This design was run with modified .lib files in place of the original ASAP7 PDK's. Gate delays, capacitances and power were changed (see the excerpt below), so these are not the results of the original ASAP7. The PDK's .lef, .gds and wire RC files are unchanged.

## src/rtl/decoder_2x4_seq.sv

```systemverilog
// 2-to-4 one-hot decoder with valid/ready handshakes and a 2-entry output FIFO.
// Define DEC_ACCUM_EN to OR beats of a frame together and emit one word per frame.
module decoder_2x4_seq (
    input  logic       clk,
    input  logic       rst_n,
    input  logic       in_valid,
    output logic       in_ready,
    input  logic [1:0] in_code,
    input  logic       in_en,
    input  logic       in_last,
    output logic       out_valid,
    input  logic       out_ready,
    output logic [3:0] out_onehot,
    output logic [7:0] out_cnt
);

    logic [1:0] occ_q, occ_d;
    logic [3:0] head_q, head_d;
    logic [3:0] tail_q, tail_d;
    logic [7:0] cnt_q, cnt_d;
    logic       rdy_q, rdy_d;

    logic [3:0] dec_word;
    logic [3:0] push_word;
    logic       accept;
    logic       pop;
    logic       push;

    always_comb begin
        dec_word = 4'b0000;
        if (in_en) begin
            dec_word = 4'b0001 << in_code;
        end
    end

    assign accept = in_valid & rdy_q;
    assign pop    = (occ_q != 2'd0) & out_ready;

`ifdef DEC_ACCUM_EN
    typedef enum logic {
        IDLE,
        ACC
    } state_t;

    state_t     state_q, state_d;
    logic [3:0] acc_q, acc_d;

    always_comb begin
        state_d   = state_q;
        acc_d     = acc_q;
        push      = 1'b0;
        push_word = acc_q | dec_word;
        if (accept) begin
            if (in_last) begin
                push    = 1'b1;
                acc_d   = 4'b0000;
                state_d = IDLE;
            end else begin
                acc_d   = acc_q | dec_word;
                state_d = ACC;
            end
        end
    end

    always_ff @(posedge clk or negedge rst_n) begin
        if (!rst_n) begin
            state_q <= IDLE;
            acc_q   <= 4'b0000;
        end else begin
            state_q <= state_d;
            acc_q   <= acc_d;
        end
    end
`else
    logic unused_in_last;

    assign unused_in_last = in_last;

    always_comb begin
        push      = accept;
        push_word = dec_word;
    end
`endif

    // Occupancy 2 never coincides with a push, since in_ready is low there.
    always_comb begin
        occ_d  = occ_q;
        head_d = head_q;
        tail_d = tail_q;
        case ({push, pop})
            2'b11: begin
                head_d = push_word;
            end
            2'b10: begin
                if (occ_q == 2'd0) begin
                    head_d = push_word;
                    occ_d  = 2'd1;
                end else begin
                    tail_d = push_word;
                    occ_d  = 2'd2;
                end
            end
            2'b01: begin
                if (occ_q == 2'd2) begin
                    head_d = tail_q;
                    occ_d  = 2'd1;
                end else begin
                    head_d = 4'b0000;
                    occ_d  = 2'd0;
                end
            end
            default: begin
            end
        endcase
    end

    always_comb begin
        cnt_d = cnt_q;
        if (pop) begin
            cnt_d = cnt_q + 8'd1;
        end
        rdy_d = (occ_d != 2'd2);
    end

    always_ff @(posedge clk or negedge rst_n) begin
        if (!rst_n) begin
            occ_q  <= 2'd0;
            head_q <= 4'b0000;
            tail_q <= 4'b0000;
            cnt_q  <= 8'd0;
            rdy_q  <= 1'b0;
        end else begin
            occ_q  <= occ_d;
            head_q <= head_d;
            tail_q <= tail_d;
            cnt_q  <= cnt_d;
            rdy_q  <= rdy_d;
        end
    end

    assign in_ready   = rdy_q;
    assign out_valid  = (occ_q != 2'd0);
    assign out_onehot = head_q;
    assign out_cnt    = cnt_q;

endmodule

```

## config.mk

```make
export PLATFORM = asap7
export DESIGN_NAME = decoder_2x4_seq
export DESIGN_NICKNAME = d
export VERILOG_FILES = /design/src/rtl/decoder_2x4_seq.sv
export SDC_FILE = /design/constraint.sdc
export NUM_CORES = 1
export LEC_CHECK = 0
export BUFFER_PORTS_ARGS = -buffer_cell BUFx3_ASAP7_75t_R
export CORE_MARGIN = 1
export CORE_UTILIZATION = 49
export CORNER = TC
export DETAILED_ROUTE_END_ITERATION = 12
export GPL_TIMING_DRIVEN = 0
export MAX_ROUTING_LAYER = M5
export PLACE_DENSITY = 0.76
export SKIP_LAST_GASP = 1
export SYNTH_ARGS = -nofsm -noshare
export SYNTH_HDL_FRONTEND = slang
export SYNTH_SLANG_ARGS = --single-unit
export TC_NLDM_LIB_FILES = /design/modified/asap7sc7p5t_AO_RVT_TT_nldm_211120.lib /design/modified/asap7sc7p5t_INVBUF_RVT_TT_nldm_220122.lib /design/modified/asap7sc7p5t_OA_RVT_TT_nldm_211120.lib /design/modified/asap7sc7p5t_SIMPLE_RVT_TT_nldm_211120.lib /design/modified/asap7sc7p5t_SEQ_RVT_TT_nldm_220123.lib
```

## constraint.sdc

```tcl
# times in ps, capacitances in fF
create_clock -name clk -period 315 [get_ports clk]
set_clock_uncertainty 20 [all_clocks]
set_input_delay 31.5 -clock clk [delete_from_list [all_inputs] [get_ports clk]]
set_output_delay 31.5 -clock clk [all_outputs]
set_load 0.5 [all_outputs]
```

## asap7_excerpts/config.mk

```make
# Excerpt of asap7/config.mk
# The design's config.mk overrides what is set with ?=.
export DONT_USE_CELLS          = *x1p*_ASAP7* *xp*_ASAP7*
export DONT_USE_CELLS          += SDF* ICG*
export MIN_ROUTING_LAYER       ?= M2
export MIN_CLK_ROUTING_LAYER   ?= M4
export MAX_ROUTING_LAYER       ?= M7
```

## asap7_excerpts/tech.lef

```lef
# Excerpt of asap7/lef/asap7_tech_1x_201209.lef
LAYER M1
  TYPE ROUTING ;
  DIRECTION VERTICAL ;
  PITCH 0.036 ;
  WIDTH 0.018 ;
END M1
LAYER M2
  TYPE ROUTING ;
  DIRECTION HORIZONTAL ;
  WIDTH 0.018 ;
  PITCH 0.045 0.036 ;
END M2
LAYER M3
  TYPE ROUTING ;
  DIRECTION VERTICAL ;
  PITCH 0.036 ;
  WIDTH 0.018 ;
END M3
LAYER M4
  TYPE ROUTING ;
  DIRECTION HORIZONTAL ;
  PITCH 0.048 ;
  WIDTH 0.024 ;
END M4
LAYER M5
  TYPE ROUTING ;
  DIRECTION VERTICAL ;
  PITCH 0.048 ;
  WIDTH 0.024 ;
END M5
LAYER M6
  TYPE ROUTING ;
  DIRECTION HORIZONTAL ;
  PITCH 0.064 ;
  WIDTH 0.032 ;
END M6
LAYER M7
  TYPE ROUTING ;
  DIRECTION VERTICAL ;
  PITCH 0.064 ;
  WIDTH 0.032 ;
  TYPE ROUTING ;
  DIRECTION VERTICAL ;
END M7
# Excerpt of asap7/lef/asap7sc7p5t_28_R_1x_220121a.lef
SITE asap7sc7p5t
  CLASS CORE ;
  SIZE 0.054 BY 0.270 ;
END asap7sc7p5t
```

## asap7_excerpts/setRC.tcl

```tcl
# Excerpt of asap7/setRC.tcl
# Resistance in kohm and capacitance in fF, per um of wire. Final timing uses extracted values instead.
set_layer_rc -layer M2 -resistance 4.62311E-02 -capacitance 1.84542E-01
set_layer_rc -layer M3 -resistance 3.63251E-02 -capacitance 1.53955E-01
set_layer_rc -layer M4 -resistance 2.03083E-02 -capacitance 1.89434E-01
set_layer_rc -layer M5 -resistance 1.93005E-02 -capacitance 1.71593E-01
set_layer_rc -layer M6 -resistance 1.18619E-02 -capacitance 1.76146E-01
set_layer_rc -layer M7 -resistance 1.25311E-02 -capacitance 1.47030E-01
set_wire_rc -signal -resistance 3.23151E-02 -capacitance 1.73323E-01
set_wire_rc -clock -resistance 5.13971E-02 -capacitance 1.44549E-01
```

## asap7_excerpts/modified/cells.lib

```liberty
/* Modified .lib (not the original ASAP7 values) */
/* An excerpt, not the whole library; the values are the modified ones that the flow read. It holds,
   for a selection of cell families, the type with the most total area after synthesis of run 1. It
   also covers part of the worst setup path after synthesis of run 1. Some of that path's arcs have
   their delay table, with only the index points near the path's slews and loads. Where several
   tables fit an arc's edges, the slowest sets its delay; tables that set no delay on this path are
   left out. The other tables are samples, cut to their first index points. Units and nominal
   conditions, the same in each file, are given once. Other cells, attributes and tables are
   omitted. */
/* /design/modified/asap7sc7p5t_AO_RVT_TT_nldm_211120.lib (modified) */
library (asap7sc7p5t_AO_RVT_TT_nldm_211120) {
  delay_model : table_lookup;
  capacitive_load_unit (1,ff);
  leakage_power_unit : "1pW";
  time_unit : "1ps";
  voltage_unit : "1V";
  input_threshold_pct_fall : 50;
  input_threshold_pct_rise : 50;
  nom_voltage : 0.7;
  output_threshold_pct_fall : 50;
  output_threshold_pct_rise : 50;
  slew_lower_threshold_pct_fall : 10;
  slew_lower_threshold_pct_rise : 10;
  slew_upper_threshold_pct_fall : 90;
  slew_upper_threshold_pct_rise : 90;
  lu_table_template (delay_template_7x7_x1) {
    variable_1 : input_net_transition;
    variable_2 : total_output_net_capacitance;
  }
  cell (AO21x1_ASAP7_75t_R) {
    area : 0.08748;
    leakage_power () {
      value : 71.5865;
    }
    pin (Y) {
      direction : output;
      function : "(A1 * A2) + (B)";
      max_capacitance : 46.08;
      timing () {
        related_pin : "A1";
        timing_sense : positive_unate;
        timing_type : combinational;
        cell_rise (delay_template_7x7_x1) {
          index_1 ("5, 10, 20");
          index_2 ("0.72, 1.44");
          values ( \
            "34.835, 41.6722", \
            "37.1497, 43.9836", \
            "41.4014, 48.2426" \
          );
        }
      }
    }
    pin (A1) {
      direction : input;
      capacitance : 0.378097;
    }
    pin (A2) {
      direction : input;
      capacitance : 0.387614;
    }
    pin (B) {
      direction : input;
      capacitance : 0.388101;
    }
  }
}
/* /design/modified/asap7sc7p5t_INVBUF_RVT_TT_nldm_220122.lib (modified) */
library (asap7sc7p5t_INVBUF_RVT_TT_nldm_211120) {
  lu_table_template (delay_template_7x7_x1) {
    variable_1 : input_net_transition;
    variable_2 : total_output_net_capacitance;
  }
  power_lut_template (power_template_7x7_x1) {
    variable_1 : input_transition_time;
    variable_2 : total_output_net_capacitance;
  }
  cell (BUFx2_ASAP7_75t_R) {
    area : 0.0729;
    leakage_power () {
      value : 128.24;
    }
    pin (Y) {
      direction : output;
      function : "A";
      max_capacitance : 92.16;
    }
    pin (A) {
      direction : input;
      capacitance : 0.496879;
    }
  }
  cell (BUFx3_ASAP7_75t_R) {
    area : 0.08748;
    pin (Y) {
      direction : output;
      function : "A";
      max_capacitance : 92.16;
      timing () {
        related_pin : "A";
        timing_sense : positive_unate;
        timing_type : combinational;
        cell_fall (delay_template_7x7_x1) {
          index_1 ("20, 40, 80");
          index_2 ("1.44, 2.88, 5.76, 11.52");
          values ( \
            "29.0697, 31.992, 36.9241, 45.5085", \
            "37.2618, 40.336, 45.4316, 54.2722", \
            "48.5786, 51.886, 57.2789, 66.4219" \
          );
        }
      }
    }
    pin (A) {
      direction : input;
      capacitance : 0.585519;
    }
  }
  cell (INVx1_ASAP7_75t_R) {
    area : 0.04374;
    leakage_power () {
      value : 45.0197;
    }
    pin (Y) {
      direction : output;
      function : "!A";
      max_capacitance : 46.08;
      timing () {
        related_pin : "A";
        timing_sense : negative_unate;
        timing_type : combinational;
        cell_rise (delay_template_7x7_x1) {
          index_1 ("5, 10");
          index_2 ("0.72, 1.44, 2.88");
          values ( \
            "8.70301, 12.4, 19.6251", \
            "10.9612, 14.636, 21.8143" \
          );
        }
      }
      internal_power () {
        related_pin : "A";
        rise_power (power_template_7x7_x1) {
          index_1 ("5, 10, 20");
          index_2 ("0.72, 1.44");
          values ( \
            "0.0790244, 0.0810921", \
            "0.075554, 0.0775047", \
            "0.0743372, 0.0755703" \
          );
        }
      }
    }
    pin (A) {
      direction : input;
      capacitance : 0.489743;
    }
  }
}
/* /design/modified/asap7sc7p5t_OA_RVT_TT_nldm_211120.lib (modified) */
library (asap7sc7p5t_OA_RVT_TT_nldm_211120) {
  lu_table_template (delay_template_7x7_x1) {
    variable_1 : input_net_transition;
    variable_2 : total_output_net_capacitance;
  }
  cell (OA21x2_ASAP7_75t_R) {
    area : 0.10206;
    leakage_power () {
      value : 170.709;
    }
    pin (Y) {
      direction : output;
      function : "(A1 * B) + (A2 * B)";
      max_capacitance : 92.16;
      timing () {
        related_pin : "A1";
        timing_sense : positive_unate;
        timing_type : combinational;
        cell_rise (delay_template_7x7_x1) {
          index_1 ("5, 10, 20");
          index_2 ("1.44, 2.88, 5.76");
          values ( \
            "37.2318, 43.7415, 55.0401", \
            "39.9163, 46.4216, 57.7062", \
            "45.7595, 52.166, 63.4704" \
          );
        }
      }
    }
    pin (A1) {
      direction : input;
      capacitance : 0.371638;
    }
    pin (A2) {
      direction : input;
      capacitance : 0.391877;
    }
    pin (B) {
      direction : input;
      capacitance : 0.383678;
    }
  }
}
/* /design/modified/asap7sc7p5t_SIMPLE_RVT_TT_nldm_211120.lib (modified) */
library (asap7sc7p5t_SIMPLE_RVT_TT_nldm_211120) {
  lu_table_template (delay_template_7x7_x1) {
    variable_1 : input_net_transition;
    variable_2 : total_output_net_capacitance;
  }
  power_lut_template (power_template_7x7_x1) {
    variable_1 : input_transition_time;
    variable_2 : total_output_net_capacitance;
  }
  cell (AND2x2_ASAP7_75t_R) {
    area : 0.08748;
    leakage_power () {
      value : 101.854;
    }
    pin (Y) {
      direction : output;
      function : "(A * B)";
      max_capacitance : 92.16;
    }
    pin (A) {
      direction : input;
      capacitance : 0.396327;
    }
    pin (B) {
      direction : input;
      capacitance : 0.431584;
    }
  }
  cell (AND2x4_ASAP7_75t_R) {
    area : 0.1458;
    pin (Y) {
      direction : output;
      function : "(A * B)";
      max_capacitance : 184.32;
      timing () {
        related_pin : "A";
        timing_sense : positive_unate;
        timing_type : combinational;
        cell_fall (delay_template_7x7_x1) {
          index_1 ("20, 40, 80");
          index_2 ("2.88, 5.76, 11.52");
          values ( \
            "29.9468, 33.7044, 40.0627", \
            "38.0492, 41.804, 48.2778", \
            "49.5627, 53.7176, 60.4316" \
          );
        }
      }
    }
    pin (A) {
      direction : input;
      capacitance : 0.838712;
    }
    pin (B) {
      direction : input;
      capacitance : 0.808862;
    }
  }
  cell (NAND2x1_ASAP7_75t_R) {
    area : 0.08748;
    leakage_power () {
      value : 72.076;
    }
    pin (Y) {
      direction : output;
      function : "(!A) + (!B)";
      max_capacitance : 46.08;
      timing () {
        related_pin : "A";
        timing_sense : negative_unate;
        timing_type : combinational;
        cell_rise (delay_template_7x7_x1) {
          index_1 ("5, 10, 20");
          index_2 ("0.72, 1.44, 2.88");
          values ( \
            "15.7732, 20.2788, 29.0667", \
            "18.3806, 23.0341, 31.7926", \
            "23.9411, 28.5068, 37.3739" \
          );
        }
      }
    }
    pin (A) {
      direction : input;
      capacitance : 0.802048;
    }
    pin (B) {
      direction : input;
      capacitance : 0.802168;
    }
  }
  cell (NOR2x1_ASAP7_75t_R) {
    area : 0.08748;
    leakage_power () {
      value : 49.2377;
    }
    pin (Y) {
      direction : output;
      function : "(!A * !B)";
      max_capacitance : 46.08;
      timing () {
        related_pin : "A";
        timing_sense : negative_unate;
        timing_type : combinational;
        cell_rise (delay_template_7x7_x1) {
          index_1 ("5, 10, 20");
          index_2 ("0.72, 1.44");
          values ( \
            "14.8139, 19.2921", \
            "17.2138, 21.7274", \
            "21.0243, 26.0467" \
          );
        }
      }
    }
    pin (A) {
      direction : input;
      capacitance : 0.86117;
    }
    pin (B) {
      direction : input;
      capacitance : 0.874775;
    }
  }
  cell (OR3x1_ASAP7_75t_R) {
    area : 0.08748;
    leakage_power () {
      value : 56.3083;
    }
    pin (Y) {
      direction : output;
      function : "(A) + (B) + (C)";
      max_capacitance : 46.08;
      timing () {
        related_pin : "B";
        timing_sense : positive_unate;
        timing_type : combinational;
        cell_fall (delay_template_7x7_x1) {
          index_1 ("10, 20");
          index_2 ("0.72, 1.44");
          values ( \
            "45.713, 51.4499", \
            "49.5458, 55.2851" \
          );
        }
      }
      internal_power () {
        related_pin : "C";
        rise_power (power_template_7x7_x1) {
          index_1 ("5, 10");
          index_2 ("0.72, 1.44, 2.88");
          values ( \
            "0.0531291, 0.055352, 0.0572699", \
            "0.0511702, 0.0533518, 0.0556177" \
          );
        }
      }
    }
    pin (A) {
      direction : input;
      capacitance : 0.449547;
    }
    pin (B) {
      direction : input;
      capacitance : 0.420327;
    }
    pin (C) {
      direction : input;
      capacitance : 0.420544;
    }
  }
  cell (TIEHIx1_ASAP7_75t_R) {
    area : 0.04374;
    leakage_power () {
      value : 1.06974;
    }
    pin (H) {
      direction : output;
      function : "1";
    }
  }
  cell (XNOR2x2_ASAP7_75t_R) {
    area : 0.16038;
    leakage_power () {
      value : 134.826;
    }
    pin (Y) {
      direction : output;
      function : "(A * B) + (!A * !B)";
      max_capacitance : 92.16;
      timing () {
        related_pin : "B";
        timing_sense : negative_unate;
        timing_type : combinational;
        when : "!A";
        cell_rise (delay_template_7x7_x1) {
          index_1 ("10, 20, 40");
          index_2 ("1.44, 2.88, 5.76");
          values ( \
            "46.3903, 51.5078, 60.8801", \
            "51.0466, 56.2027, 65.5773", \
            "58.7636, 63.9151, 73.2857" \
          );
        }
      }
    }
    pin (A) {
      direction : input;
      capacitance : 0.797577;
    }
    pin (B) {
      direction : input;
      capacitance : 0.771085;
    }
  }
}
/* /design/modified/asap7sc7p5t_SEQ_RVT_TT_nldm_220123.lib (modified) */
library (asap7sc7p5t_SEQ_RVT_TT_nldm_220123) {
  lu_table_template (delay_template_7x7) {
    variable_1 : input_net_transition;
    variable_2 : total_output_net_capacitance;
  }
  power_lut_template (passive_power_template_7x1) {
    variable_1 : input_transition_time;
  }
  cell (DFFASRHQNx1_ASAP7_75t_R) {
    area : 0.37908;
    leakage_power () {
      value : 216.416;
    }
    pin (QN) {
      direction : output;
      function : "IQN";
      max_capacitance : 46.08;
      timing () {
        related_pin : "CLK";
        timing_sense : non_unate;
        timing_type : rising_edge;
        cell_fall (delay_template_7x7) {
          index_1 ("5, 10");
          index_2 ("0.72, 1.44, 2.88, 5.76");
          values ( \
            "71.1502, 79.0609, 91.4139, 109.678", \
            "73.4778, 81.4067, 93.7657, 112.029" \
          );
        }
      }
    }
    pin (CLK) {
      direction : input;
      capacitance : 0.416609;
      internal_power () {
        when : "(!D * !RESETN * !SETN * !QN)";
        rise_power (passive_power_template_7x1) {
          index_1 ("5, 10, 20");
          values ( \
            "0.141517, 0.139977, 0.137391" \
          );
        }
      }
    }
    pin (D) {
      direction : input;
      capacitance : 0.505511;
    }
    pin (RESETN) {
      direction : input;
      capacitance : 0.665811;
    }
    pin (SETN) {
      direction : input;
      capacitance : 0.971505;
    }
    ff (IQN,IQNN) {
      clear : "!SETN";
      clocked_on : "CLK";
      next_state : "!D";
      preset : "!RESETN";
    }
  }
}
```

(results with the modified .lib)
; ---- Use of the excerpt's cells after synthesis of run 1
[synth_cells_by_type]
columns = cell_type, count, total_area_um2
row1 = DFFASRHQNx1, 19, 7.203
row2 = INVx1, 23, 1.006
row3 = OR3x1, 8, 0.700
row4 = XNOR2x2, 4, 0.642
row5 = OA21x2, 6, 0.612
row6 = AND2x2, 5, 0.437
row7 = AO21x1, 5, 0.437
row8 = BUFx2, 5, 0.364
row9 = NAND2x1, 2, 0.175
row10 = NOR2x1, 2, 0.175
row11 = AND2x4, 1, 0.146
row12 = BUFx3, 1, 0.087
row13 = TIEHIx1, 1, 0.044
row14 = types not in the excerpt (10), 24, 2.770
row15 = total, 106, 14.799

; ---- Worst setup path after synthesis of run 1, arc by arc
; Ideal clock, no wire load.
[synth_launch]
path_kind = reg-to-reg
launch_clk_at_ps = 0.0
[synth_path_arcs]
columns = cell_type, pins, edges, input_transition_ps, fanout, output_load_fF, cell_delay_ps
row1 = DFFASRHQNx1, CLK -> QN, rise -> fall, 0.0, 3, 1.79, 79.7
row2 = AND2x4, A -> Y, fall -> fall, 41.2, 5, 2.18, 37.5
row3 = OR4x1, D -> Y, fall -> fall, 11.6, 1, 0.59, 59.6
row4 = BUFx3, A -> Y, fall -> fall, 21.4, 7, 3.83, 34.2
row5 = OR3x1, B -> Y, fall -> fall, 17.8, 1, 0.69, 48.4
row6 = XNOR2x2, B -> Y, fall -> rise, 20.1, 1, 0.51, 47.8
[synth_capture]
t_arrival_ps = 307.2
t_required_ps = 264.3
path_slack_ps = -42.9

(results with the modified .lib)
==> qor.yml, run 1 <==
hp-class: "in2reg"
dr.first_iter.drc_count: 40
synth_seq_cells: 19
synth.avg_cell_area_um2: 0.140
core_area_um2: 29.5
vdd_ir_drop_max_mv: 6.05
fp.dieW_um: 7.50
final_cell_area_um2: 19.8
crit_chain: "AND2x4 > OR4x1 > BUFx3 > OR3x1 > XNOR2x2"
die-area_um2: 56.2
holdWs_ps: 4.08
fin_nets: 165
placed_area_um2: 18.5
p_leak_nw: 10.5
dp_worst_setup_slack_ps: -53.3
port-buffer-count: 20
slew_viol_final: 0
crit_path_end_kind: "flop"
worst_slew_pin_slew_ps: 96.7
synth_commonest_cells: "23 x INVx1, 19 x DFFASRHQNx1, 8 x OR3x1, 6 x OA21x2"
syn_area_um2: 14.8
grt_use_total_pct: 7.32
synth_cell_type_count: 23
grt_pass1_wl_um: 412
htreeDepth: 1
reg2reg_depth: 5
utilization_pct: 67.1
clk_pin_slew_worst_paths_ps: 40
rr_startpoint: "occ_q[1]"
synthFlopType: "DFFASRHQNx1"
via_count: 1052
cp-start-kind: "flop"
worstPathRequired_ps: 335
setup_tns_ps: -401
setup_viol_count_final: 14
yosys-top-cells-area: "DFFASRHQNx1 49%, INVx1 6.8%, OR3x1 4.7%"
cts-root-buf: "BUFx2"
cts_buffers: 3
yosysWarnings: 1
finalCritPeriodShare_pct: 116
grt_pass1_vias: 1013
power_density_nw_per_um2: 14100
r2r_end: "out_cnt[6]"
start_util_pct: 50.2
yosysSeqAreaShare_pct: 48.7
ant_nets: 0
diodes: 0
rows: 20
m4_length_um: 13
avgRoutedWirePerCell_um: 1.32
drive_gt1_share_pct: 37.2
grt_max_degree: 20
cp-endpoint: "out_cnt[6]"
max_freq_mhz: 2730
place.gp.congestion: 0.526
crit_type: "reg2reg"
routed_wl_um: 258
drc_errors: 0
dpl.hpwl_um: 204
rsz0062_at_grt: "yes"
slew_headroom_pct: 69.8
crit_path_max_fanout: 6
synth_most_common_cell: "INVx1"
crit_start: "occ_q[1]"
dr_wl_m3_um: 135
cts_buffer_depth: 2
r2r_setup_slack_ps: -52
clk_latency_ps: 59
synth_top_area_share_pct: 48.7
synth_top_area_cell: "DFFASRHQNx1"
async_reset_ff_share_pct: 100
critical_path.slowest_cell: "DFFASRHQNx1"
period_needed_ps: 367
worst_slack_ps: -51.8
outcome: "finished, violations left"
drtPass1Iterations: 3
viasPerCell: 5.37
max_stage_delay_ps: 99
hold_viol: 0
failed_checks: "negative setup slack"
arrival_ps: 387
chipHeight_um: 7.50
highest_layer: "M5"
cts_tree: "done"
areaGrowthSynthToFinish_pct: 33.5
wl_m2_um: 95
io_pins: 22
gr-total-overflow: 0
syn-instance-count: 106
maxCapViolations: 0
cts.sinks: 19
## cell type report
class	instances	area [um2]
fill	158	9.70
sequential	19	7.20
multi-input combinational	56	6.15
timing repair buffer	30	2.60
tap	40	1.17
inverter	24	1.08
tie	19	0.831
clock buffer	4	0.423
buffer	4	0.306
## cells in the final DEF (no fill, tap or decap), types with 4 or more instances in the layout
cell type,synthesis,layout
AND2x2,5,5
TIEHIx1,1,19
BUFx3,1,24
OA21x2,6,6
DFFASRHQNx1,19,19
OR3x1,8,8
OR4x1,5,5
AO21x1,5,5
XNOR2x2,4,4
BUFx2,5,12
INVx1,23,22
AND3x1,4,4
## repair_timing
action                     CTS  global route
setup buffers                3             1
setup endpoints to repair   14            15
pin swaps                    7             5
hold endpoints to repair    21             0
gates resized for setup      3             1
hold buffers                 6             0
gates cloned                 0             0
## routing by layer
| layer | vias to the layer above | GRT usage, % |
|---|---|---|
| M1 | 423 | - |
| M2 | 571 | 11.4 |
| M3 | 41 | 12.0 |
| M4 | 17 | 1.31 |
| M5 | 0 | 2.67 |
| M6 | 0 | - |
| M7 | - | - |
## power by group
part	switching (mW)	internal, mW
clock	0.0207	0.0173
sequential	0.0220	0.0657
combinational	0.0725	0.0812
## worst min-delay path by stage
stage	startpoint	slack (ps)	to	depth (start not counted)
2_1_floorplan	rst_n	-17	in_ready	0
3_3_place_gp	rst_n	14	tail_q[3]	1
3_5_place_dp	rst_n	14	tail_q[3]	1
4_1_cts	in_valid	2	occ_q[0]	4
5_1_grt	in_valid	4	occ_q[0]	4
6_report	in_valid	4	occ_q[0]	4
## registers in the layout, summed over array words and instances (netlist names)
signal      cells
occ_q           2
tail_q          4
out_cnt         8
in_ready        1
out_onehot      4
## cells by family after synthesis
logic type / synth area share [%]
xor gates and xnor gates: 6.70
and+or+nand+nor: 18.4
AOI/OAI and AO/OA: 15.7
DFF: 48.7
buffers and inverters: 10.2
other: 0.296
## worst max-delay path, delay by kind of cell (launching register included)
kind | cells | cell delay, ps
buffers and inverters | 1 | 34
flip-flops | 1 | 99
XOR/XNOR | 1 | 49
AND/OR/NAND/NOR | 3 | 146
## stage by stage
stage / total power, mW / std cells
3_5_place_dp: 0.239 / 184
6_report: 0.279 / 196
4_1_cts: 0.279 / 195
2_1_floorplan: 0.188 / 124
3_3_place_gp: 0.234 / 184
5_1_grt: 0.294 / 196
Note: power is estimated with default switching activity, not from simulation.
==> run 2: changes to the inputs <==
--- a/config.mk
+++ b/config.mk
@@ -13,6 +13,7 @@
 export GPL_TIMING_DRIVEN = 0
 export MAX_ROUTING_LAYER = M5
 export PLACE_DENSITY = 0.76
+export REMOVE_ABC_BUFFERS = 1
 export SKIP_LAST_GASP = 1
 export SYNTH_ARGS = -nofsm -noshare
 export SYNTH_HDL_FRONTEND = slang
(results with the modified .lib)
==> qor.yml, run 2 (same netlist as run 1, synthesis figures left out) <==
outcome: "finished, violations left"  # unchanged
failed_checks: "negative setup slack"  # unchanged
crit_type: "reg2reg"  # unchanged
placed_area_um2: 18.1  # was 18.5 um2
drc_errors: 0  # unchanged
path_buf_inv: 0  # was 1
avgRoutedWirePerCell_um: 1.31  # was 1.32 um
grt_pass1_wl_um: 437  # was 412 um
regArea_um2: 7.20  # unchanged
htreeDepth: 1  # unchanged
dp_worst_setup_slack_ps: -66.3  # was -53.3 ps
critical_path.slowest_cell: "DFFASRHQNx1"  # unchanged
r2r_end: "out_cnt[6]"  # unchanged
hold_viol: 0  # unchanged
fp.dieW_um: 7.50  # unchanged
utilization_pct: 68.1  # was 67.1%
arrival_ps: 384  # was 387 ps
grt_max_degree: 20  # unchanged
crit_path_end_kind: "flop"  # unchanged
worst_slew_pin_slew_ps: 96.6  # was 96.7 ps
layout_commonest_cell: "BUFx3"  # unchanged
dpl.hpwl_um: 197  # was 204 um
dpl.cell_count: 178  # was 184
crit_family: "simple AND/OR/NAND/NOR gates"  # unchanged
cp-start-kind: "flop"  # unchanged
via_count: 1091  # was 1052
ant_nets: 0  # unchanged
multi_input_area_um2: 6.23  # was 6.15 um2
diodes: 0  # unchanged
r2r_setup_slack_ps: -51  # was -52 ps
whs_path_depth: 4  # unchanged
finalCritPeriodShare_pct: 116  # about the same
cts-root-buf: "BUFx2"  # unchanged
place.gp.congestion: 0.519  # was 0.526
slew_headroom_pct: 69.8  # about the same
max_stage_delay_ps: 95  # was 99 ps
holdWs_ps: 7.06  # was 4.08 ps
cts_buffer_depth: 2  # unchanged
total_power_mw: 0.283  # was 0.279 mW
start_util_pct: 50.2  # unchanged
gr-total-overflow: 0  # unchanged
core_area_um2: 29.5  # unchanged
final_cell_mix: "30 x BUFx3, 20 x INVx1, 19 x DFFASRHQNx1, 19 x TIEHIx1, 9 x BUFx2"  # was 24 x BUFx3, 22 x INVx1, 19 x DFFASRHQNx1, 19 x TIEHIx1, 12 x BUFx2
fin_nets: 167  # was 165
routed_wl_um: 260  # was 258 um
io_pins: 22  # unchanged
slew_viol_final: 0  # unchanged
grt_pass1_vias: 1067  # was 1013
hold_start: "in_valid"  # unchanged
reg2reg_depth: 4  # was 5
stdcell_count: 198  # was 196
p_leak_nw: 10.8  # was 10.5 nW
rows: 20  # unchanged
worstPathRequired_ps: 333  # was 335 ps
chipHeight_um: 7.50  # unchanged
power_density_nw_per_um2: 14100  # about the same
areaGrowthSynthToFinish_pct: 35.5  # was 33.5%
crit_chain: "AND2x4 > OR4x1 > OR3x1 > XNOR2x2"  # was AND2x4 > OR4x1 > BUFx3 > OR3x1 > XNOR2x2
drtPass1Iterations: 2  # was 3
clk_pin_slew_worst_paths_ps: 40  # about the same
crit_path_max_fanout: 6  # unchanged
port-buffer-count: 20  # unchanged
grt_use_total_pct: 7.68  # was 7.32%
period_needed_ps: 366  # was 367 ps
rr_startpoint: "occ_q[1]"  # unchanged
setup_viol_count_final: 12  # was 14
min_to: "occ_q[0]"  # unchanged
worst_slack_ps: -51.1  # was -51.8 ps
nFillCells: 151  # was 158
drive_gt1_share_pct: 39.9  # was 37.2%
cts.sinks: 19  # unchanged
rsz0062_at_grt: "yes"  # unchanged
setup_tns_ps: -361  # was -401 ps
max_freq_mhz: 2730  # about the same
hp-class: "in2reg"  # unchanged
largest_register_ffs: 8  # unchanged
die-area_um2: 56.2  # unchanged
clk_latency_ps: 59  # about the same
cts_tree: "done"  # unchanged
vdd_ir_drop_max_mv: 8.07  # was 6.05 mV
viasPerCell: 5.51  # was 5.37
maxCapViolations: 0  # unchanged
cts_buffers: 3  # unchanged
dr.first_iter.drc_count: 34  # was 40
final_cell_area_um2: 20.0  # was 19.8 um2
run 2: worst max-delay path by stage:
stage,cells past startpoint,endpoint,slack (ps),startpoint
6_report,4,out_cnt[6],-51,occ_q[1]
5_1_grt,4,out_cnt[6],-56,occ_q[1]
4_1_cts,4,out_cnt[6],-49,occ_q[1]
3_5_place_dp,4,out_cnt[6],-66,occ_q[0]
3_3_place_gp,4,out_cnt[6],-58,occ_q[0]
2_1_floorplan,4,out_cnt[6],-45,occ_q[0]
run 2: metal layers:
metal	wire, um	track usage (%)
M2	92	11.5
M3	136	12.7
M4	13	1.38
M5	17	3.11
M6	0	-
M7	0	-
run 2: worst reg2reg max path: stages, from the launching register on:
cell         delay (ps)
DFFASRHQNx1          95
AND2x4               38
OR4x1                81
OR3x1                62
XNOR2x2              49
run 2: cell type report:
cell class                      count  area share (%)
Tap cell                           40            5.82
Clock buffer                        4            2.11
Tie cell                           19            4.15
Timing Repair Buffer               36            15.3
Inverter                           24            5.67
Multi-Input combinational cell     56            31.1
Sequential cell                    19            35.9
run 2: what timing repair did:
action / 4_1_cts / 5_1_grt
setup buffers: 7 / 4
gates cloned: 0 / 0
hold buffers: 6 / 0
pin swaps: 13 / 11
setup endpoints to repair: 13 / 16
resized for setup: 4 / 4
endpoints found under the hold margin: 21 / 0
run 2: where the power goes:
part	total (mW)	internal, mW	switching [mW]	leakage (nW)
registers	0.0864	0.0657	0.0207	2.52
logic	0.159	0.0848	0.0747	7.85
clock network	0.0375	0.0173	0.0202	0.481
==> run 3: changes to the inputs <==
--- a/config.mk
+++ b/config.mk
@@ -5,16 +5,15 @@
 export SDC_FILE = /design/constraint.sdc
 export NUM_CORES = 1
 export LEC_CHECK = 0
-export BUFFER_PORTS_ARGS = -buffer_cell BUFx3_ASAP7_75t_R
 export CORE_MARGIN = 1
-export CORE_UTILIZATION = 49
+export CORE_UTILIZATION = 55
 export CORNER = TC
 export DETAILED_ROUTE_END_ITERATION = 12
+export DONT_BUFFER_PORTS = 1
 export GPL_TIMING_DRIVEN = 0
 export MAX_ROUTING_LAYER = M5
 export PLACE_DENSITY = 0.76
 export REMOVE_ABC_BUFFERS = 1
-export SKIP_LAST_GASP = 1
 export SYNTH_ARGS = -nofsm -noshare
 export SYNTH_HDL_FRONTEND = slang
 export SYNTH_SLANG_ARGS = --single-unit
(results with the modified .lib)
==> qor.yml, run 3 (same netlist as run 1, synthesis figures left out) <==
die-area_um2: 51.7  # was 56.2 um2
port-buffer-count: 0  # was 20
cts-root-buf: "BUFx2"  # unchanged
grt_pass1_wl_um: 407  # was 437 um
p_sw_share_pct: 43.8  # was 40.8%
finalCritPeriodShare_pct: 115  # was 116%
clock_power_share_pct: 15.7  # was 13.2%
clk_pin_slew_worst_paths_ps: 40  # about the same
arrival_ps: 382  # was 384 ps
cts_buffer_depth: 2  # unchanged
cts.sinks: 19  # unchanged
slew_viol_final: 0  # unchanged
rsz0062_at_grt: "yes"  # unchanged
m4_length_um: 27  # was 13 um
via_count: 997  # was 1091
r2r_end: "out_cnt[6]"  # unchanged
hold_start: "in_code[1]"  # was in_valid
period_needed_ps: 361  # was 366 ps
whs_path_depth: 4  # unchanged
failed_checks: "negative setup slack"  # unchanged
start_util_pct: 59.4  # was 50.2%
min_to: "tail_q[0]"  # was occ_q[0]
cts_buffers: 3  # unchanged
io_pins: 22  # unchanged
worstPathRequired_ps: 336  # was 333 ps
maxCapViolations: 0  # unchanged
final_cell_mix: "20 x INVx1, 19 x DFFASRHQNx1, 19 x TIEHIx1, 15 x BUFx2, 8 x OR3x1"  # was 30 x BUFx3, 20 x INVx1, 19 x DFFASRHQNx1, 19 x TIEHIx1, 9 x BUFx2
grt_pass1_vias: 943  # was 1067
ant_nets: 0  # unchanged
fin_nets: 148  # was 167
pwr-share-seq_pct: 35.4  # was 30.5%
viasPerCell: 5.70  # was 5.51
hp-class: "in2reg"  # unchanged
avgRoutedWirePerCell_um: 1.37  # was 1.31 um
worst_slew_pin_slew_ps: 96.0  # was 96.6 ps
clk_latency_ps: 62  # was 59 ps
cp-start-kind: "flop"  # unchanged
place.gp.congestion: 0.522  # was 0.519
crit_path_end_kind: "flop"  # unchanged
rows: 18  # was 20
max_freq_mhz: 2770  # was 2730 MHz
crit_chain: "AND2x4 > OR4x1 > OR3x1 > XNOR2x2"  # unchanged
vdd_ir_drop_max_mv: 4.98  # was 8.07 mV
rr_startpoint: "occ_q[1]"  # unchanged
chipHeight_um: 7.19  # was 7.50 um
layout_commonest_cell: "INVx1"  # was BUFx3
gr-total-overflow: 0  # unchanged
core_area_um2: 24.9  # was 29.5 um2
holdWs_ps: 1.04  # was 7.06 ps
critical_path.slowest_cell: "DFFASRHQNx1"  # unchanged
dr_wl_m3_um: 111  # was 136 um
outcome: "finished, violations left"  # unchanged
areaGrowthSynthToFinish_pct: 22.8  # was 35.5%
dr.first_iter.drc_count: 29  # was 34
routed_wl_um: 240  # was 260 um
drc_errors: 0  # unchanged
drtPass1Iterations: 2  # unchanged
diodes: 0  # unchanged
p_leak_nw: 8.52  # was 10.8 nW
setup_tns_ps: -324  # was -361 ps
power.internal_mw: 0.137  # was 0.168 mW
crit_type: "reg2reg"  # unchanged
largest_register_ffs: 8  # unchanged
crit_path_max_fanout: 6  # unchanged
wl_m2_um: 82  # was 92 um
cts_tree: "done"  # unchanged
comb_power_share_pct: 48.9  # was 56.3%
fp.dieW_um: 7.19  # was 7.50 um
slew_headroom_pct: 70.0  # was 69.8%
grt_max_degree: 20  # unchanged
setup_viol_count_final: 15  # was 12
max_stage_delay_ps: 95  # about the same
reg2reg_depth: 4  # unchanged
hold_viol: 0  # unchanged
dpl.hpwl_um: 177  # was 197 um
power_density_nw_per_um2: 13400  # was 14100 nW/um2
worst_slack_ps: -46.5  # was -51.1 ps
r2r_setup_slack_ps: -46  # was -51 ps
p_sw_mw: 0.107  # was 0.116 mW
drive_gt1_share_pct: 31.7  # was 39.9%
grt_use_total_pct: 8.17  # was 7.68%
htreeDepth: 1  # unchanged
path_buf_inv: 0  # unchanged
crit_family: "simple AND/OR/NAND/NOR gates"  # unchanged
## run 3: changes by cell type in the layout (fill, tap and decap cells not counted)
cell	previous run	this run
NOR2x2	0	2
AND3x2	1	0
BUFx3	30	5
AND3x1	2	4
BUFx2	9	15
NOR2x1	2	0
AND3x4	1	0
## run 3: cell type report
type,instances,area [um2]
sequential,19,7.20
tap,36,1.05
tie,19,0.831
multi-input combinational,56,6.21
fill,133,6.77
timing repair buffer,17,1.31
clock buffer,4,0.423
inverter,24,1.14
## run 3: power by group through the flow
stage          combinational (mW)  clock [mW]  sequential [mW]
4_1_cts                     0.112      0.0382           0.0872
3_5_place_dp                0.103           0           0.0891
5_1_grt                     0.129      0.0408           0.0894
3_3_place_gp                0.101           0           0.0878
2_1_floorplan              0.0914           0           0.0852
6_report                    0.119      0.0382           0.0864
## run 3: how the worst max path moves through the flow
stage / slack [ps] / endpoint / startpoint / cells past startpoint
floorplan: -45 / out_cnt[6] / occ_q[0] / 4
global placement: -57 / out_cnt[6] / occ_q[0] / 4
detailed placement: -62 / out_cnt[6] / occ_q[0] / 4
CTS: -52 / out_cnt[6] / occ_q[0] / 4
global route: -54 / out_cnt[6] / occ_q[1] / 4
finish: -46 / out_cnt[6] / occ_q[1] / 4
## run 3: metal layers
metal / vias to the layer above / GRT usage (%) / part of all wire (%)
M5: 0 / 3.43 / 7.9
M4: 18 / 2.05 / 11
M2: 528 / 13.2 / 34
M3: 61 / 12.2 / 46
M7: - / - / 0
M6: 0 / - / 0
M1: 390 / - / -
## run 3: worst register-to-register path, stage by stage, from the launching register on
cell and delay (ps):
DFFASRHQNx1 95, AND2x4 38, OR4x1 80, OR3x1 60, XNOR2x2 49
## run 3: metrics by stage
stage	util, %	power, mW	area (um2)	setup slack, ps	instances
after CTS	71.2	0.237	17.7	-51.5	172
after floorplan	-	0.177	15.1	-45.2	118
after global placement	64.9	0.188	16.2	-57.4	154
final	72.9	0.244	18.2	-46.5	175
after global routing	72.9	0.259	18.2	-53.6	175
after detailed placement	64.9	0.192	16.2	-62.5	154
## run 3: repair_timing
action                                 CTS  global route
gates resized for setup                  3             5
setup buffers                            2             3
pin swaps                                8            12
gates cloned                             0             0
hold buffers                            12             0
setup endpoints to repair               15            15
endpoints found under the hold margin   28             0
